### src/rtl/fir_xifu_wb_pkg.sv
// -----------------------------------------------------------------------------
// Packages shared by the FIR XIFU writeback slice.
//
// cv32e40x_pkg : the subset of X-interface types used by the writeback stage
//                (result channel and memory-result channel payloads).
// fir_xifu_pkg : XIFU-local types: instruction encoding, EX/WB bundle,
//                regfile write port, writeback FSM states and the exception
//                codes reported on a memory fault.
// -----------------------------------------------------------------------------
package cv32e40x_pkg;

    localparam int X_ID_WIDTH = 4;

    // Payload of the coprocessor result channel.
    typedef struct packed {
        logic [X_ID_WIDTH-1:0] id;
        logic [31:0]           data;
        logic [4:0]            rd;
        logic                  we;
        logic                  exc;
        logic [5:0]            exccode;
    } x_result_t;

    // Payload of the memory-result channel.
    typedef struct packed {
        logic [X_ID_WIDTH-1:0] id;
        logic [31:0]           rdata;
        logic                  err;
    } x_mem_result_t;

endpackage

package fir_xifu_pkg;

    import cv32e40x_pkg::*;

    // XIFU register file address width (8 entries).
    localparam int XRF_AW = 3;

    // Exception codes returned with a faulting load/store.
    localparam logic [5:0] EXC_LOAD_FAULT  = 6'd5;
    localparam logic [5:0] EXC_STORE_FAULT = 6'd7;

    // All-zero encoding is a pipeline bubble.
    typedef enum logic [1:0] {
        INSTR_NONE     = 2'd0,
        INSTR_XFIRDOTP = 2'd1,
        INSTR_XFIRLW   = 2'd2,
        INSTR_XFIRSW   = 2'd3
    } fir_xifu_instr_t;

    // Registered EX/WB bundle.
    typedef struct packed {
        logic [31:0]           result;  // dot product, or post-incremented address
        logic [4:0]            rs1;     // core register receiving the new address
        logic [4:0]            rs2;
        logic [XRF_AW-1:0]     rd;      // XIFU register file destination
        fir_xifu_instr_t       instr;
        logic [X_ID_WIDTH-1:0] id;
    } fir_xifu_ex2wb_t;

    // XIFU register file write port.
    typedef struct packed {
        logic              we;
        logic [XRF_AW-1:0] waddr;
        logic [31:0]       wdata;
    } fir_xifu_wb2regfile_t;

    typedef enum logic [1:0] {
        WB_IDLE     = 2'd0,
        WB_WAIT_MEM = 2'd1,
        WB_RESULT   = 2'd2
    } fir_xifu_wb_state_t;

endpackage

### src/rtl/fir_xifu_wb_if.sv
// -----------------------------------------------------------------------------
// cv32e40x_if_xif : slice of the X-interface carrying the result and the
// memory-result channels.
//
// Modports
//   coproc_result     (master) : drives result_valid/result, samples result_ready
//   core_result       (slave)  : samples result_valid/result, drives result_ready
//   coproc_mem_result (slave)  : samples mem_result_valid/mem_result
//   core_mem_result   (master) : drives mem_result_valid/mem_result
// -----------------------------------------------------------------------------
interface cv32e40x_if_xif;

    import cv32e40x_pkg::*;

    logic          result_valid;
    logic          result_ready;
    x_result_t     result;

    logic          mem_result_valid;
    x_mem_result_t mem_result;

    modport coproc_result (
        output result_valid,
        output result,
        input  result_ready
    );

    modport core_result (
        input  result_valid,
        input  result,
        output result_ready
    );

    modport coproc_mem_result (
        input  mem_result_valid,
        input  mem_result
    );

    modport core_mem_result (
        output mem_result_valid,
        output mem_result
    );

endinterface

### src/rtl/fir_xifu_wb.sv
// -----------------------------------------------------------------------------
// fir_xifu_wb : writeback stage of the FIR X-interface unit.
//
// Holds one instruction at a time. Dot products are written to the XIFU
// register file on entry; loads/stores wait for the matching memory result,
// loads write their data then. Every instruction finishes with one beat on
// the X-if result channel (post-incremented address for LW/SW, a plain
// completion for DOTP).
//
// Ports
//   clk_i             clock
//   rst_ni            asynchronous active-low reset
//   clear_i           synchronous flush back to IDLE
//   ex2wb_i           EX/WB register (instr==INSTR_NONE is a bubble)
//   ready_o           EX may replace ex2wb_i at the next edge
//   xif_mem_result_i  X-if memory-result channel (input)
//   xif_result_o      X-if result channel (output, result_ready is input)
//   wb2regfile_o      XIFU register file write port (one-cycle pulse)
// -----------------------------------------------------------------------------
module fir_xifu_wb
    import cv32e40x_pkg::*;
    import fir_xifu_pkg::*;
(
    input  logic                             clk_i,
    input  logic                             rst_ni,
    input  logic                             clear_i,
    input  fir_xifu_ex2wb_t                  ex2wb_i,
    output logic                             ready_o,
    cv32e40x_if_xif.coproc_mem_result        xif_mem_result_i,
    cv32e40x_if_xif.coproc_result            xif_result_o,
    output fir_xifu_wb2regfile_t             wb2regfile_o
);

    fir_xifu_wb_state_t    r_state_q;
    fir_xifu_wb_state_t    w_state_d;

    // Instruction context captured on entry
    logic [X_ID_WIDTH-1:0] r_id;
    logic [4:0]            r_rs1;
    logic [XRF_AW-1:0]     r_xrd;
    logic [31:0]           r_next_addr;
    logic                  r_is_lw;

    // Result channel registers
    logic [31:0]           r_data;
    logic [4:0]            r_rd;
    logic                  r_we;
    logic                  r_exc;
    logic [5:0]            r_exccode;

    logic                  w_bubble;
    logic                  w_mem_match;
    logic                  w_take;
    logic                  w_mem_done;
    logic                  w_ready;
    fir_xifu_wb2regfile_t  w_rf;
    logic                  w_unused_rs2;

    assign w_bubble    = (ex2wb_i.instr == INSTR_NONE);
    assign w_mem_match = xif_mem_result_i.mem_result_valid &&
                         (xif_mem_result_i.mem_result.id == r_id);

    // rs2 travels in the bundle for other stages only.
    assign w_unused_rs2 = ^ex2wb_i.rs2;

    // FSM state register
    always_ff @(posedge clk_i or negedge rst_ni) begin
        if (!rst_ni) begin
            r_state_q <= WB_IDLE;
        end else begin
            r_state_q <= w_state_d;
        end
    end

    // FSM next state and combinational outputs
    always_comb begin
        w_state_d  = r_state_q;
        w_ready    = 1'b0;
        w_rf       = '0;
        w_take     = 1'b0;
        w_mem_done = 1'b0;

        case (r_state_q)
            WB_IDLE: begin
                if (w_bubble) begin
                    w_ready = 1'b1;
                end else begin
                    w_take = 1'b1;
                    if (ex2wb_i.instr == INSTR_XFIRDOTP) begin
                        w_rf.we    = 1'b1;
                        w_rf.waddr = ex2wb_i.rd;
                        w_rf.wdata = ex2wb_i.result;
                        w_state_d  = WB_RESULT;
                    end else begin
                        w_state_d  = WB_WAIT_MEM;
                    end
                end
            end

            WB_WAIT_MEM: begin
                // Results tagged for other instructions are not ours.
                if (w_mem_match) begin
                    w_mem_done = 1'b1;
                    if (r_is_lw && !xif_mem_result_i.mem_result.err) begin
                        w_rf.we    = 1'b1;
                        w_rf.waddr = r_xrd;
                        w_rf.wdata = xif_mem_result_i.mem_result.rdata;
                    end
                    w_state_d = WB_RESULT;
                end
            end

            WB_RESULT: begin
                if (xif_result_o.result_ready) begin
                    w_ready   = 1'b1;
                    w_state_d = WB_IDLE;
                end
            end

            default: begin
                w_state_d = WB_IDLE;
            end
        endcase

        // A flush overrides every transition and suppresses the write,
        // including a memory result landing in the same cycle.
        if (clear_i) begin
            w_state_d  = WB_IDLE;
            w_rf       = '0;
            w_take     = 1'b0;
            w_mem_done = 1'b0;
        end
    end

    // Instruction context and result registers
    always_ff @(posedge clk_i or negedge rst_ni) begin
        if (!rst_ni) begin
            r_id        <= '0;
            r_rs1       <= '0;
            r_xrd       <= '0;
            r_next_addr <= '0;
            r_is_lw     <= 1'b0;
            r_data      <= '0;
            r_rd        <= '0;
            r_we        <= 1'b0;
            r_exc       <= 1'b0;
            r_exccode   <= '0;
        end else if (clear_i) begin
            r_id        <= '0;
            r_rs1       <= '0;
            r_xrd       <= '0;
            r_next_addr <= '0;
            r_is_lw     <= 1'b0;
            r_data      <= '0;
            r_rd        <= '0;
            r_we        <= 1'b0;
            r_exc       <= 1'b0;
            r_exccode   <= '0;
        end else begin
            if (w_take) begin
                // DOTP completes with an all-zero result; LW/SW overwrite
                // these fields when their memory result arrives.
                r_id        <= ex2wb_i.id;
                r_rs1       <= ex2wb_i.rs1;
                r_xrd       <= ex2wb_i.rd;
                r_next_addr <= ex2wb_i.result;
                r_is_lw     <= (ex2wb_i.instr == INSTR_XFIRLW);
                r_data      <= '0;
                r_rd        <= '0;
                r_we        <= 1'b0;
                r_exc       <= 1'b0;
                r_exccode   <= '0;
            end
            if (w_mem_done) begin
                // The core writes the post-incremented address back to rs1
                // unless the access faulted.
                r_data <= r_next_addr;
                r_rd   <= r_rs1;
                r_we   <= ~xif_mem_result_i.mem_result.err;
                r_exc  <= xif_mem_result_i.mem_result.err;
                if (xif_mem_result_i.mem_result.err) begin
                    r_exccode <= r_is_lw ? EXC_LOAD_FAULT : EXC_STORE_FAULT;
                end else begin
                    r_exccode <= '0;
                end
            end
        end
    end

    assign ready_o      = w_ready;
    assign wb2regfile_o = w_rf;

    assign xif_result_o.result_valid   = (r_state_q == WB_RESULT);
    assign xif_result_o.result.id      = r_id;
    assign xif_result_o.result.data    = r_data;
    assign xif_result_o.result.rd      = r_rd;
    assign xif_result_o.result.we      = r_we;
    assign xif_result_o.result.exc     = r_exc;
    assign xif_result_o.result.exccode = r_exccode;

endmodule

### src/flat_wrapper.sv
// flat-port wrapper written by rule: the top's interface ports become plain ports
module fir_xifu_wb_flat import cv32e40x_pkg::*; import fir_xifu_pkg::*;
  (clk_i, rst_ni, clear_i, ex2wb_i, ready_o, wb2regfile_o, xif_mem_result_i_mem_result_valid, xif_mem_result_i_mem_result, xif_result_o_result_valid, xif_result_o_result, xif_result_o_result_ready);
  cv32e40x_if_xif xif_mem_result_i_i ();
  cv32e40x_if_xif xif_result_o_i ();
  input  logic clk_i;
  input  logic rst_ni;
  input  logic clear_i;
  input  fir_xifu_ex2wb_t ex2wb_i;
  output logic ready_o;
  output fir_xifu_wb2regfile_t wb2regfile_o;
  input wire logic [$bits(xif_mem_result_i_i.mem_result_valid)-1:0] xif_mem_result_i_mem_result_valid;
  input wire logic [$bits(xif_mem_result_i_i.mem_result)-1:0] xif_mem_result_i_mem_result;
  output wire logic [$bits(xif_result_o_i.result_valid)-1:0] xif_result_o_result_valid;
  output wire logic [$bits(xif_result_o_i.result)-1:0] xif_result_o_result;
  input wire logic [$bits(xif_result_o_i.result_ready)-1:0] xif_result_o_result_ready;
  assign xif_mem_result_i_i.mem_result_valid = xif_mem_result_i_mem_result_valid;
  assign xif_mem_result_i_i.mem_result = xif_mem_result_i_mem_result;
  assign xif_result_o_result_valid = xif_result_o_i.result_valid;
  assign xif_result_o_result = xif_result_o_i.result;
  assign xif_result_o_i.result_ready = xif_result_o_result_ready;
  fir_xifu_wb u_core (.clk_i(clk_i), .rst_ni(rst_ni), .clear_i(clear_i), .ex2wb_i(ex2wb_i), .ready_o(ready_o), .xif_mem_result_i(xif_mem_result_i_i), .xif_result_o(xif_result_o_i), .wb2regfile_o(wb2regfile_o));
endmodule
### config.mk
export PLATFORM = asap7
export DESIGN_NAME = fir_xifu_wb_flat
export DESIGN_NICKNAME = d
export VERILOG_FILES = /design/src/rtl/fir_xifu_wb_pkg.sv /design/src/rtl/fir_xifu_wb_if.sv /design/src/rtl/fir_xifu_wb.sv /design/src/flat_wrapper.sv
export SDC_FILE = /design/constraint.sdc
export NUM_CORES = 1
export LEC_CHECK = 0
export BUFFER_PORTS_ARGS = -buffer_cell BUFx2_ASAP7_75t_R
export CORE_UTILIZATION = 50
export CORNER = TC
export DETAILED_ROUTE_END_ITERATION = 8
export PLACE_DENSITY = 0.9
export SYNTH_ARGS = -nofsm -noshare
export SYNTH_HDL_FRONTEND = slang
export SYNTH_SLANG_ARGS = --single-unit
### constraint.sdc
# times in ps, capacitances in fF
create_clock -name clk_i -period 350 [get_ports clk_i]
set_clock_uncertainty 15 [all_clocks]
set_input_delay 52.5 -clock clk_i [delete_from_list [all_inputs] [get_ports clk_i]]
set_output_delay 52.5 -clock clk_i [all_outputs]
set_load 0.5 [all_outputs]
# After elaboration in Yosys (flattened, before gate mapping)
# Cells that the tools add are included.
dict set report totals {
  reg_bits 92
  mem_count 0
  inputBits 93
  latchBits 0
  ramBits 0
  romBits 0
}
dict set report classes {
  shifts 0
  eq_ne 8
  n_bitwise 1
  n_reduce_logical 8
  n_mux 47
  addsub 0
  n_div 0
  magnitude_cmp 0
  mul 0
}
# cell count
set op_table {}
lappend op_table {{$mux 36} 5}
lappend op_table {{$mux 32} 5}
lappend op_table {{$pmux 36 s2} 1}
lappend op_table {{$mux 5} 5}
lappend op_table {{$mux 6} 4}
lappend op_table {{$mux 1} 15}
lappend op_table {{$mux 2} 6}
lappend op_table {{$mux 4} 2}
lappend op_table {{$mux 3} 2}
lappend op_table {{$ne 3x2->1 const B} 2}
lappend op_table {{$pmux 2 s3} 1}
lappend op_table {{$eq 2x1->1 const B} 2}
lappend op_table {{$eq 2x2->1 const B} 2}
lappend op_table {{$eq 4x4->1} 1}
lappend op_table {{$logic_not 2->1} 2}
lappend op_table {{$ne 3x3->1 const B} 1}
lappend op_table {{$reduce_and 3->1} 1}
lappend op_table {{$reduce_bool 3->1} 1}
lappend op_table {{$logic_and 1x1->1} 2}
lappend op_table {{$pmux 1 s2} 1}
lappend op_table {{$reduce_bool 2->1} 1}
lappend op_table {{$logic_not 1->1} 1}
lappend op_table {{$not 1->1} 1}

# Depth between registers and ports, before layout
# Gate-level depths: netlist of run 1.
dict set report logic_depth {
  depth_word 7
  depth_mapped 7
}

# Worst setup path after synthesis of run 1
# OpenSTA, ideal clock, no wires.
dict set report synth_path {
  path_kind {register -> output}
  startpoint {register u_core.r_id[2]}
  endpoint {output wb2regfile_o[10] (netlist bit)}
  path_stages_with_launch 6
  t_arrival_ps 230.9
  required_ps 282.5
  slack_ps 51.6
  path_cell_list {DFFASRHQNx1 -> XNOR2x1 -> OR4x2 -> NOR3x2 -> BUFx3 -> AO22x2}
}
# item line_no
set synth_lines {}
lappend synth_lines {{start, declared} fir_xifu_wb.sv:38} ;# logic [X_ID_WIDTH-1:0] r_id;
lappend synth_lines {{start signal, assigned} fir_xifu_wb.sv:163} ;# r_id <= ex2wb_i.id;
lappend synth_lines {{end, declared} flat_wrapper.sv:11} ;# output fir_xifu_wb2regfile_t wb2regfile_o;

==> results of run 1 <==
## where the power goes
part	leakage [nW]	switching, mW	internal (mW)
Clock	2.00	0.0908	0.0832
Combinational	57.0	0.0719	0.0614
Sequential	12.9	0.00634	0.201
Total	71.9	0.169	0.346
## sequential cells by signal, indices dropped and copies added (netlist names)
name,cells
u_core.r_next_addr,32
u_core.r_exccode,2
u_core.r_we,1
u_core.r_data,32
u_core.r_rs1,5
u_core.r_state_q,2
u_core.r_rd,5
u_core.r_xrd,3
u_core.r_id,4
u_core.r_is_lw,1
## per-stage QoR
stage / power, mW / TNS [ps]
floorplan: 0.3022 / 0
global placement: 0.3357 / 0
detailed placement: 0.3384 / 0
CTS: 0.5125 / -1091
global route: 0.5335 / -1510
finish: 0.5148 / -1121
## cell usage after synthesis
cell / number
OR2x2_ASAP7_75t_R: 9
AOI21x1_ASAP7_75t_R: 1
BUFx4f_ASAP7_75t_R: 2
AND2x2_ASAP7_75t_R: 7
DFFASRHQNx1_ASAP7_75t_R: 87
OR3x1_ASAP7_75t_R: 1
OAI21x1_ASAP7_75t_R: 1
AO22x2_ASAP7_75t_R: 33
BUFx2_ASAP7_75t_R: 24
BUFx6f_ASAP7_75t_R: 5
AND3x1_ASAP7_75t_R: 36
BUFx3_ASAP7_75t_R: 13
AO21x1_ASAP7_75t_R: 24
NOR3x2_ASAP7_75t_R: 1
AO32x1_ASAP7_75t_R: 1
OR4x1_ASAP7_75t_R: 3
AO22x1_ASAP7_75t_R: 3
AO221x1_ASAP7_75t_R: 2
INVx1_ASAP7_75t_R: 91
TIELOx1_ASAP7_75t_R: 1
OR4x2_ASAP7_75t_R: 1
OA21x2_ASAP7_75t_R: 1
NOR2x2_ASAP7_75t_R: 1
NOR2x1_ASAP7_75t_R: 2
INVx4_ASAP7_75t_R: 1
XNOR2x1_ASAP7_75t_R: 4
NAND2x1_ASAP7_75t_R: 4
AO21x2_ASAP7_75t_R: 50
TIEHIx1_ASAP7_75t_R: 1
OA211x2_ASAP7_75t_R: 49
AO33x2_ASAP7_75t_R: 1
## metal layers
| metal | wire length, um | global-route usage |
|---|---|---|
| M7 | 0 | 0 |
| M6 | 0 | 0 |
| M5 | 84 | 0.04063 |
| M4 | 247 | 0.04659 |
| M3 | 767 | 0.2131 |
| M2 | 493 | 0.2288 |
## cells in the final DEF, fill, tap and decap left out, types with 2 or more instances in the layout
master | netlist | layout
DFFASRHQNx1_ASAP7_75t_R | 87 | 87
TIELOx1_ASAP7_75t_R | 1 | 3
XNOR2x1_ASAP7_75t_R | 4 | 4
OA211x2_ASAP7_75t_R | 49 | 49
OR4x2_ASAP7_75t_R | 1 | 2
OR2x2_ASAP7_75t_R | 9 | 9
INVx1_ASAP7_75t_R | 91 | 91
NOR2x2_ASAP7_75t_R | 1 | 2
BUFx4f_ASAP7_75t_R | 2 | 2
AO21x2_ASAP7_75t_R | 50 | 50
AO22x1_ASAP7_75t_R | 3 | 2
OR4x1_ASAP7_75t_R | 3 | 2
BUFx2_ASAP7_75t_R | 24 | 157
TIEHIx1_ASAP7_75t_R | 1 | 87
AO221x1_ASAP7_75t_R | 2 | 2
AO22x2_ASAP7_75t_R | 33 | 34
BUFx4_ASAP7_75t_R | 0 | 9
BUFx6f_ASAP7_75t_R | 5 | 5
AO21x1_ASAP7_75t_R | 24 | 24
BUFx3_ASAP7_75t_R | 13 | 46
AND3x1_ASAP7_75t_R | 36 | 36
AND2x2_ASAP7_75t_R | 7 | 6
NAND2x1_ASAP7_75t_R | 4 | 4
BUFx8_ASAP7_75t_R | 0 | 3
## area by class of cell
cell class              instances  area, um2  share of cell area
inverters                      92      4.068             0.04666
tie cells                      90      3.937             0.04515
repair buffers                207      16.21              0.1860
well taps                      84      2.449             0.02809
multi-input cells             235      25.88              0.2968
clock buffers                  15      1.662             0.01906
flip-flops and latches         87      32.98              0.3783
## final timing paths
path / start / endpoint / slack, ps / cells after the start
max: u_core.r_id[3]$_DFFE_PN0P_ / wb2regfile_o[29] / -35 / 6
min reg2reg: u_core.r_next_addr[5]$_DFFE_PN0P_ / u_core.r_data[5]$_DFFE_PN0P_ / 53 / 2
min: xif_mem_result_i_mem_result[0] / u_core.r_exccode[0]$_DFFE_PN0P_ / 3 / 2
max in group asynchronous: rst_ni / u_core.r_next_addr[14]$_DFFE_PN0P_ / 200 / 3
min in group asynchronous: rst_ni / u_core.r_data[0]$_DFFE_PN0P_ / 6 / 2
max reg2reg: u_core.r_id[2]$_DFFE_PN0P_ / u_core.r_data[4]$_DFFE_PN0P_ / 17 / 6
## kinds of logic after synthesis
group / count (synthesis)
compound gates: 166
xor+xnor: 4
other cells: 2
flops: 87
simple gates: 65
buf+inv: 136
## timing repair
action | in CTS | in global routing
endpoints found under the setup margin | 36 | 36
gates resized for setup | 34 | 3
hold endpoints to repair | 48 | 6
setup buffers | 3 | 3
hold buffers | 5 | 6
cloned | 0 | 0
pin swaps | 4 | 2
==> metrics, run 1 <==
final count of hold timing violations=0; post-synthesis instance total=460; number of buffers inserted during clock tree synthesis=9; Relative slew margins=0.5165; final number of setup-violating endpoints=36; Initial Utilization=0.5115; final RePlAce weighted congestion=between 0.5 and 0.6; buffer type at the clock tree root=BUFx4_ASAP7_75t_R; total via count after detailed routing=5360; path type of the worst setup path=reg2out; kind of end point of the critical path=output port; Static Leakage=71.91 nW; Data required, critical path=approximately 280 ps; biggest area contributors in the synthesized netlist=DFFASRHQNx1_ASAP7_75t_R 49%, OA211x2_ASAP7_75t_R 8.6%, AO21x2_ASAP7_75t_R 7.6%; worst slew pin tran=154.7 ps; wire length of the first global-routing pass=roughly 2.5 mm; HPWL after detailed placement=around 1.2 mm; share of Yosys cell area claimed by the top area cell type=0.4943; placeable core region=130.4 um2; worst hold path type=in2reg; sum of buffers and inverters on the critical path=2; Worst-path clk slew=approximately 24 ps; largest fanout on the critical path=16; dominant combinational cell family by area after synthesis=compound AO/OA/AOI/OAI gates; placed instance area=around 83 um2; number of global-route vias before repair=between 5000 and 6000; cell area power density=a little under 6000 mW/mm2; FP Rows=42; endpoint arrival time on the critical path=around 320 ps; area fraction in compound gates after synthesis=0.2850; count of non-filler cells in the finished layout=810; Final Hold Slack=approximately 3.3 ps; syn_area_per_cell=about 0.15 um2; average routed wire per standard cell=between 1.5 and 2 um; global-route usage over all layers=0.1073; Peak VDD IR=0.002336 V; violated checks=setup timing; Placed Cells=about 800; total number of nets in the final design=815; flops & latches, synth=a little under 90; clock tree from TritonCTS=built; Layout area overhead=30.68%; max cap viols=0; post-synthesis xor/xnor area fraction=0.01049; Final Cycle Share=1.099; Finished Core Util=0.6685; setup slack after placement=around 25 ps; area share of fa/ha/maj cells after synthesis=0; num ports=180; post-synthesis simple-gate area fraction=0.09025; port bufs=171; clock latency on the worst-skew pair=around 63 ps; die width=13.55 um; Top Family by Delay on Critical Path=simple AND/OR/NAND/NOR gates; worst-case clock buffer depth=2; count of cell types in the netlist=31; ratio of cells with drive above 1 in the final layout=0.5220; largest net degree at the start of global routing=50; achievable frequency=~2600 MHz; DRT antenna net count=0; number of DRC markers after the initial detailed-route iteration=around 120; setup repair after global routing missed its margin=yes; number of clock sinks=87; min Tclk post-route=between 300 and 400 ps; Ant. Diodes=0; Design Area, Final=between 80 and 90 um2; cell with the largest stage delay on the worst path=DFFASRHQNx1_ASAP7_75t_R; FILL cells=roughly 640; CTS H-Tree Depth=3; Yosys top cell by area=DFFASRHQNx1_ASAP7_75t_R; sequential element share of the synthesized area=0.4943; Critical Path Max Stage Delay=around 71 ps; drt first pass iters=4; DRC violation count after routing=0; Warnings, synthesis=1; total wire length=1.593 mm; outcome=complete, but fails checks; cells along the critical path=XNOR2x1 > OR4x2 > NOR3x2 > BUFx6f > AO22x2 > BUFx3; Die H=between 10 and 15 um; startpoint type of the worst setup path=flop; overall die area=183.6 um2; final max-slew violation count=0; cell area after synthesis=66.72 um2; GRT Residual Overflow=0; crit path setup slack, layout=-34.62 ps; average via count per standard cell=roughly 6.6
Power figures use the tool's default switching activity.
==> run 2, diff against run 1 <==
Settings changed: CORE_ASPECT_RATIO set to 1.25.
==> run 2 against run 1 <==
Against the previous run: the flow still finishes with violations (setup timing); clock power increased by 11%; clock-buffer cell count unchanged; cell area is 1.5% higher; first-iteration DRC count rose by 31%; core utilization is 1.1 points higher; wire length grew 1.3%; flip-flop and latch count unchanged; global-route usage is 0.20 points lower; sequential share of layout area fell by 0.55 points; worst setup slack got worse by 0.68 ps; critical endpoint is now wb2regfile_o[31].
==> metrics, run 2 (synthesis results as in run 1) <==
outcome=complete, but fails checks; violated checks=setup timing; Ant. Diodes=0 (unchanged); largest net degree at the start of global routing=48 (-4.0%); Layout area overhead=32.63%; Worst-path clk slew=26 ps (about the same); total wire length=1.613 mm (+1.3%); final number of setup-violating endpoints=36 (unchanged); number of DRC markers after the initial detailed-route iteration=163 (+31%); clock latency on the worst-skew pair=65 ps (+2 ps); FILL cells=676 (+5.1%); Final Cycle Share=1.101 (+0.001948); overall die area=183.9 um2 (+0.15%); sum of buffers and inverters on the critical path=2 (unchanged); cell with the largest stage delay on the worst path=DFFASRHQNx1_ASAP7_75t_R; drt first pass iters=4 (unchanged); worst-case clock buffer depth=2 (unchanged); FP Rows=47 (+12%); endpoint arrival time on the critical path=318 ps (about the same); cells along the critical path=XNOR2x1 > OR4x2 > NOR3x2 > BUFx6f > AO22x2 > BUFx3; final RePlAce weighted congestion=0.5691 (-1.7%); worst slew pin tran=128.1 ps (-26.62 ps); registers with the most flip-flops=u_core.r_data (32), u_core.r_next_addr (32); number of buffers inserted during clock tree synthesis=9 (unchanged); min Tclk post-route=385.3 ps (+0.6818 ps); average routed wire per standard cell=1.948 um (-0.95%); wire length of the first global-routing pass=2.508 mm (+0.52%); number of global-route vias before repair=5207 (unchanged); average via count per standard cell=6.464 (-2.3%); placed instance area=83.81 um2 (+0.38%); achievable frequency=2595 MHz (-0.18%); DRC violation count after routing=0 (unchanged); startpoint type of the worst setup path=flop; setup repair after global routing missed its margin=yes; commonest non-fill, non-tap cells in the layout=163 x BUFx2_ASAP7_75t_R, 91 x INVx1_ASAP7_75t_R, 87 x DFFASRHQNx1_ASAP7_75t_R, 87 x TIEHIx1_ASAP7_75t_R, 50 x AO21x2_ASAP7_75t_R; Design Area, Final=88.49 um2 (+1.5%); ratio of cells with drive above 1 in the final layout=0.5300 (+0.007934); placeable core region=130.2 um2 (-0.18%); Peak VDD IR=0.003049 V (+30%); port bufs=171 (unchanged); num ports=180 (unchanged); cell area power density=6042 mW/mm2 (+2.3%); final count of hold timing violations=0 (unchanged); crit path setup slack, layout=-35.30 ps (-0.6818 ps); path type of the worst setup path=reg2out; DRT antenna net count=0 (unchanged); leading cell type in the layout, fill and taps excluded=BUFx2_ASAP7_75t_R; GRT Residual Overflow=0 (unchanged); Relative slew margins=0.5997 (+0.08318); max cap viols=0 (unchanged); Clk network pwr share=0.360 (+0.022); Switch Pwr=0.1731 mW (+2.4%); Data required, critical path=283 ps (about the same); global-route usage over all layers=0.1053 (-0.001955); final max-slew violation count=0 (unchanged); kind of end point of the critical path=output port; die width=12.33 um (-9.0%); cell internal pwr=0.3615 mW (+4.6%); clock tree from TritonCTS=built; switching power as a share of total power=0.3237 (-0.004602); Die H=14.91 um (+10%); Gate power share=0.252 (-0.007); Critical Path Max Stage Delay=73 ps (+2 ps); Initial Utilization=0.5124 (+0.0009193); total via count after detailed routing=5352 (-0.15%); worst hold path type=in2reg; buffer type at the clock tree root=BUFx4_ASAP7_75t_R; length of routed M4 wiring=239 um (-3.2%); HPWL after detailed placement=1.178 mm (about the same); CTS H-Tree Depth=3 (unchanged); Static Leakage=73.64 nW (+2.4%); overall power of the completed layout=0.5347 mW (+3.9%); largest fanout on the critical path=9 (-7); number of clock sinks=87 (unchanged); Routed M2 length=476 um (-3.4%); sequential group share of total power=0.388 (-0.015); amount of wire on M3 after detailed routing=825 um (+7.6%); Top Family by Delay on Critical Path=simple AND/OR/NAND/NOR gates; total number of nets in the final design=822 (+0.86%)
## run 2: cell count changes in the layout (fill, tap and decap cells not counted)
| cell | previous run | this run |
|---|---|---|
| AND2x2_ASAP7_75t_R | 6 | 7 |
| AND2x4_ASAP7_75t_R | 1 | 0 |
| AO22x1_ASAP7_75t_R | 2 | 0 |
| AO22x2_ASAP7_75t_R | 34 | 36 |
| BUFx10_ASAP7_75t_R | 0 | 4 |
| BUFx2_ASAP7_75t_R | 157 | 163 |
| BUFx3_ASAP7_75t_R | 46 | 43 |
| BUFx4f_ASAP7_75t_R | 2 | 1 |
| BUFx6f_ASAP7_75t_R | 5 | 8 |
| BUFx8_ASAP7_75t_R | 3 | 1 |
| INVx3_ASAP7_75t_R | 0 | 1 |
## run 2: layer usage
metal  track usage  share of wire
M2          0.2073           0.30
M3          0.2195           0.51
M4         0.05322           0.15
M5         0.03590          0.045
M6               0              0
M7               0              0
## run 2: per-stage QoR
stage	util	instances	hold WS (ps)	setup TNS, ps	worst slack, ps
after global routing	0.6796	828	0.1243	-1606	-48.00
after global placement	0.6437	787	54.67	0	19.97
final	0.6796	828	4.372	-1154	-35.30
after detailed placement	0.6437	787	54.78	0	19.59
after floorplan	-	548	16.34	0	51.63
after CTS	0.6681	811	0.04497	-1265	-39.02
## run 2: what timing repair did
action                                  in CTS  in global routing
endpoints found under the setup margin      36                 36
setup buffers                                2                  3
hold buffers                                 5                 14
pin swaps                                    5                  3
gates resized for setup                     35                 10
endpoints found under the hold margin       41                 15
cloned                                       1                  0
## run 2: worst paths after layout
path | startpoint | endpoint | slack [ps] | depth (start not counted)
setup / recovery | u_core.r_id[2]$_DFFE_PN0P_ | wb2regfile_o[31] | -35 | 6
hold / removal | ex2wb_i[35] | u_core.r_next_addr[16]$_DFFE_PN0P_ | 4 | 3
setup reg to reg | u_core.r_id[2]$_DFFE_PN0P_ | u_core.r_data[18]$_DFFE_PN0P_ | 18 | 6
hold reg to reg | u_core.r_next_addr[10]$_DFFE_PN0P_ | u_core.r_data[10]$_DFFE_PN0P_ | 53 | 2
max in group asynchronous | rst_ni | u_core.r_data[23]$_DFFE_PN0P_ | 204 | 4
min in group asynchronous | rst_ni | u_core.r_next_addr[27]$_DFFE_PN0P_ | 13 | 3
## run 2: final cells by class
| cell class | count | area, um2 | area share |
|---|---|---|---|
| Clock buffer | 15 | 1.852 | 0.02093 |
| Clock inverter | 1 | 0.07290 | 0.0008239 |
| Inverter | 92 | 4.068 | 0.04597 |
| Multi-Input combinational cell | 235 | 25.85 | 0.2921 |
| Sequential cell | 87 | 32.98 | 0.3727 |
| Tap cell | 94 | 2.741 | 0.03098 |
| Tie cell | 90 | 3.937 | 0.04449 |
| Timing Repair Buffer | 214 | 16.99 | 0.1920 |
## run 2: tightest hold or removal path, stage by stage
cell and delay [ps]:
BUFx2_ASAP7_75t_R 16, AND3x1_ASAP7_75t_R 15, AO21x1_ASAP7_75t_R 17
## run 2: power by group through the flow
stage,registers (mW),logic (mW),clock network (mW)
2_1_floorplan,0.213,0.0895,0
3_3_place_gp,0.213,0.123,0
3_5_place_dp,0.214,0.126,0
4_1_cts,0.208,0.129,0.194
5_1_grt,0.208,0.142,0.204
6_report,0.207,0.134,0.193
==> run 3, diff against run 2 <==
Settings changed: CORE_ASPECT_RATIO 1.25 to unset.
Clock period 350 ps to 470 ps, I/O delays scaled along.
==> run 3 against run 2 <==
Against the previous run: the flow now finishes without violations; worst hold slack gained 4.2 ps; clock-buffer cell count decreased by 1; non-clock buffer count fell by 35; critical path depth decreased by 1; total power down 30%; core utilization fell by 3.5 points; worst setup slack better by 61 ps; flip-flop and latch count stayed put; sequential share of layout area up 2.0 points; die area decreased by 0.15%; critical path type unchanged; critical endpoint is now wb2regfile_o[7].
==> metrics, run 3 (synthesis results as in run 1) <==
worst hold path type=in2reg; GRT Residual Overflow=0 (unchanged); amount of wire on M3 after detailed routing=704 um (-15%); leading cell type in the layout, fill and taps excluded=BUFx2_ASAP7_75t_R; Final Cycle Share=0.9447; Routed M2 length=470 um (-1.3%); Static Leakage=65.69 nW (-11%); placeable core region=130.4 um2 (+0.18%); reg2reg setup slack=87 ps (+69 ps); path type of the worst setup path=reg2out; total negative setup slack=0 ps (+1154 ps); Worst-path clk slew=24 ps (-2 ps); Reg area=32.98 um2 (unchanged); number of DRC markers after the initial detailed-route iteration=132 (-19%); Initial Utilization=0.5115 (-0.0009193); Crit Reg-Reg Startpoint=u_core.r_state_q[1]$_DFFE_PN0P_; num ports=180 (unchanged); wire length of the first global-routing pass=2.382 mm (-5.0%); number of buffers added to fix hold violations after cts=0 (-5); largest fanout on the critical path=34 (+25); total via count after detailed routing=5190 (-3.0%); cell with the largest stage delay on the worst path=DFFASRHQNx1_ASAP7_75t_R; length of routed M4 wiring=264 um (+10%); largest net degree at the start of global routing=63 (+31%); global-route usage over all layers=0.1018 (-0.003484); setup slack after placement=82.17 ps (+62.58 ps); final max-slew violation count=0 (unchanged); Peak VDD IR=0.001539 V (-50%); average routed wire per standard cell=1.951 um (+0.17%); Layout area overhead=25.94%; buffer type at the clock tree root=BUFx4_ASAP7_75t_R; endpoint arrival time on the critical path=359 ps (+41 ps); FP Rows=42 (-11%); total wire length=1.524 mm (-5.5%); area of the multi-input gates=25.73 um2 (-0.45%); worst setup path start=u_core.r_state_q[1]$_DFFE_PN0P_; outcome=completed; port bufs=171 (unchanged); Relative slew margins=0.3656 (-0.2341); CTS H-Tree Depth=3 (unchanged); cells along the critical path=INVx1 > OR4x2 > NOR3x2 > AO33x2 > BUFx2; ratio of cells with drive above 1 in the final layout=0.4978 (-0.03212); startpoint type of the worst setup path=flop; HPWL after detailed placement=1.095 mm (-7.1%); final count of hold timing violations=0 (unchanged); number of clock sinks=87 (unchanged); crit path setup slack, layout=25.99 ps (+61.29 ps); drt first pass iters=4 (unchanged); cell area power density=4455 mW/mm2 (-26%); worst slew pin tran=203.0 ps (+74.91 ps); Critical Path Max Stage Delay=84 ps (+11 ps); setup repair after global routing missed its margin=no; Ant. Diodes=0 (unchanged); die width=13.55 um (+9.9%); kind of end point of the critical path=output port; total number of nets in the final design=787 (-4.3%); achievable frequency=around 2300 MHz; registers with the most flip-flops=u_core.r_data (32), u_core.r_next_addr (32); Top Family by Delay on Critical Path=simple AND/OR/NAND/NOR gates; worst-case clock buffer depth=2 (unchanged); commonest non-fill, non-tap cells in the layout=172 x BUFx2_ASAP7_75t_R, 91 x INVx1_ASAP7_75t_R, 87 x DFFASRHQNx1_ASAP7_75t_R, 87 x TIEHIx1_ASAP7_75t_R, 50 x AO21x2_ASAP7_75t_R; FILL cells=683 (+1.0%); worst hold start=ex2wb_i[1]; number of resized instances in the post-cts repair step=0 (-100%); overall die area=183.6 um2 (-0.15%); clock latency on the worst-skew pair=62 ps (-3 ps); Data required, critical path=385 ps (+102 ps); DRC violation count after routing=0 (unchanged); number of global-route vias before repair=5115 (-1.8%); Die H=13.55 um (-9.1%); min Tclk post-route=444.0 ps; final RePlAce weighted congestion=0.5843 (+2.7%); clock tree from TritonCTS=built; sum of buffers and inverters on the critical path=2 (unchanged); final number of setup-violating endpoints=0 (-100%); setup repair bufs after CTS=0 (-2); average via count per standard cell=6.645 (+2.8%); number of buffers inserted during clock tree synthesis=9 (unchanged); DRT antenna net count=0 (unchanged); max cap viols=0 (unchanged)
[run 3: stage by stage]
step | total power, mW | cells | utilization | hold slack, ps | instance area [um2]
finish | 0.3743 | 781 | 0.6442 | 8.577 | 84.02
global route | 0.3891 | 781 | 0.6442 | 3.657 | 84.02
CTS | 0.3760 | 781 | 0.6442 | 6.829 | 84.02
detailed placement | 0.2499 | 767 | 0.6318 | 54.68 | 82.41
global placement | 0.2479 | 767 | 0.6318 | 54.54 | 82.41
floorplan | 0.2251 | 548 | - | 34.34 | 70.57
[run 3: per-layer routing]
metal	track usage	part of all wire	up-vias
M7	0	0	-
M6	0	0	0
M5	0.03809	0.055	0
M4	0.05299	0.17	92
M3	0.2043	0.46	472
M2	0.2072	0.31	2707
M1	-	-	1919
[run 3: worst paths after layout]
kind | end | cells past startpoint
max reg2reg | u_core.r_rd[3]$_DFFE_PN0P_ | 6
max in group asynchronous | u_core.r_rs1[1]$_DFFE_PN0P_ | 2
min reg2reg | u_core.r_data[16]$_DFFE_PN0P_ | 2
min in group asynchronous | u_core.r_data[2]$_DFFE_PN0P_ | 1
max | wb2regfile_o[7] | 5
min | u_core.r_id[1]$_DFFE_PN0P_ | 2
[run 3: where the power goes]
| part | internal (mW) | switching (mW) |
|---|---|---|
| registers | 0.150 | 0.00545 |
| logic | 0.0400 | 0.0510 |
| clock network | 0.0617 | 0.0663 |
| total | 0.251 | 0.123 |
[run 3: layout make-up]
type / count / share of cell area
clock buffer: 14 / 0.01926
multi-input combinational: 235 / 0.3063
tie: 90 / 0.04685
tap: 84 / 0.02915
sequential: 87 / 0.3925
timing repair buffer: 179 / 0.1576
inverter: 92 / 0.04841
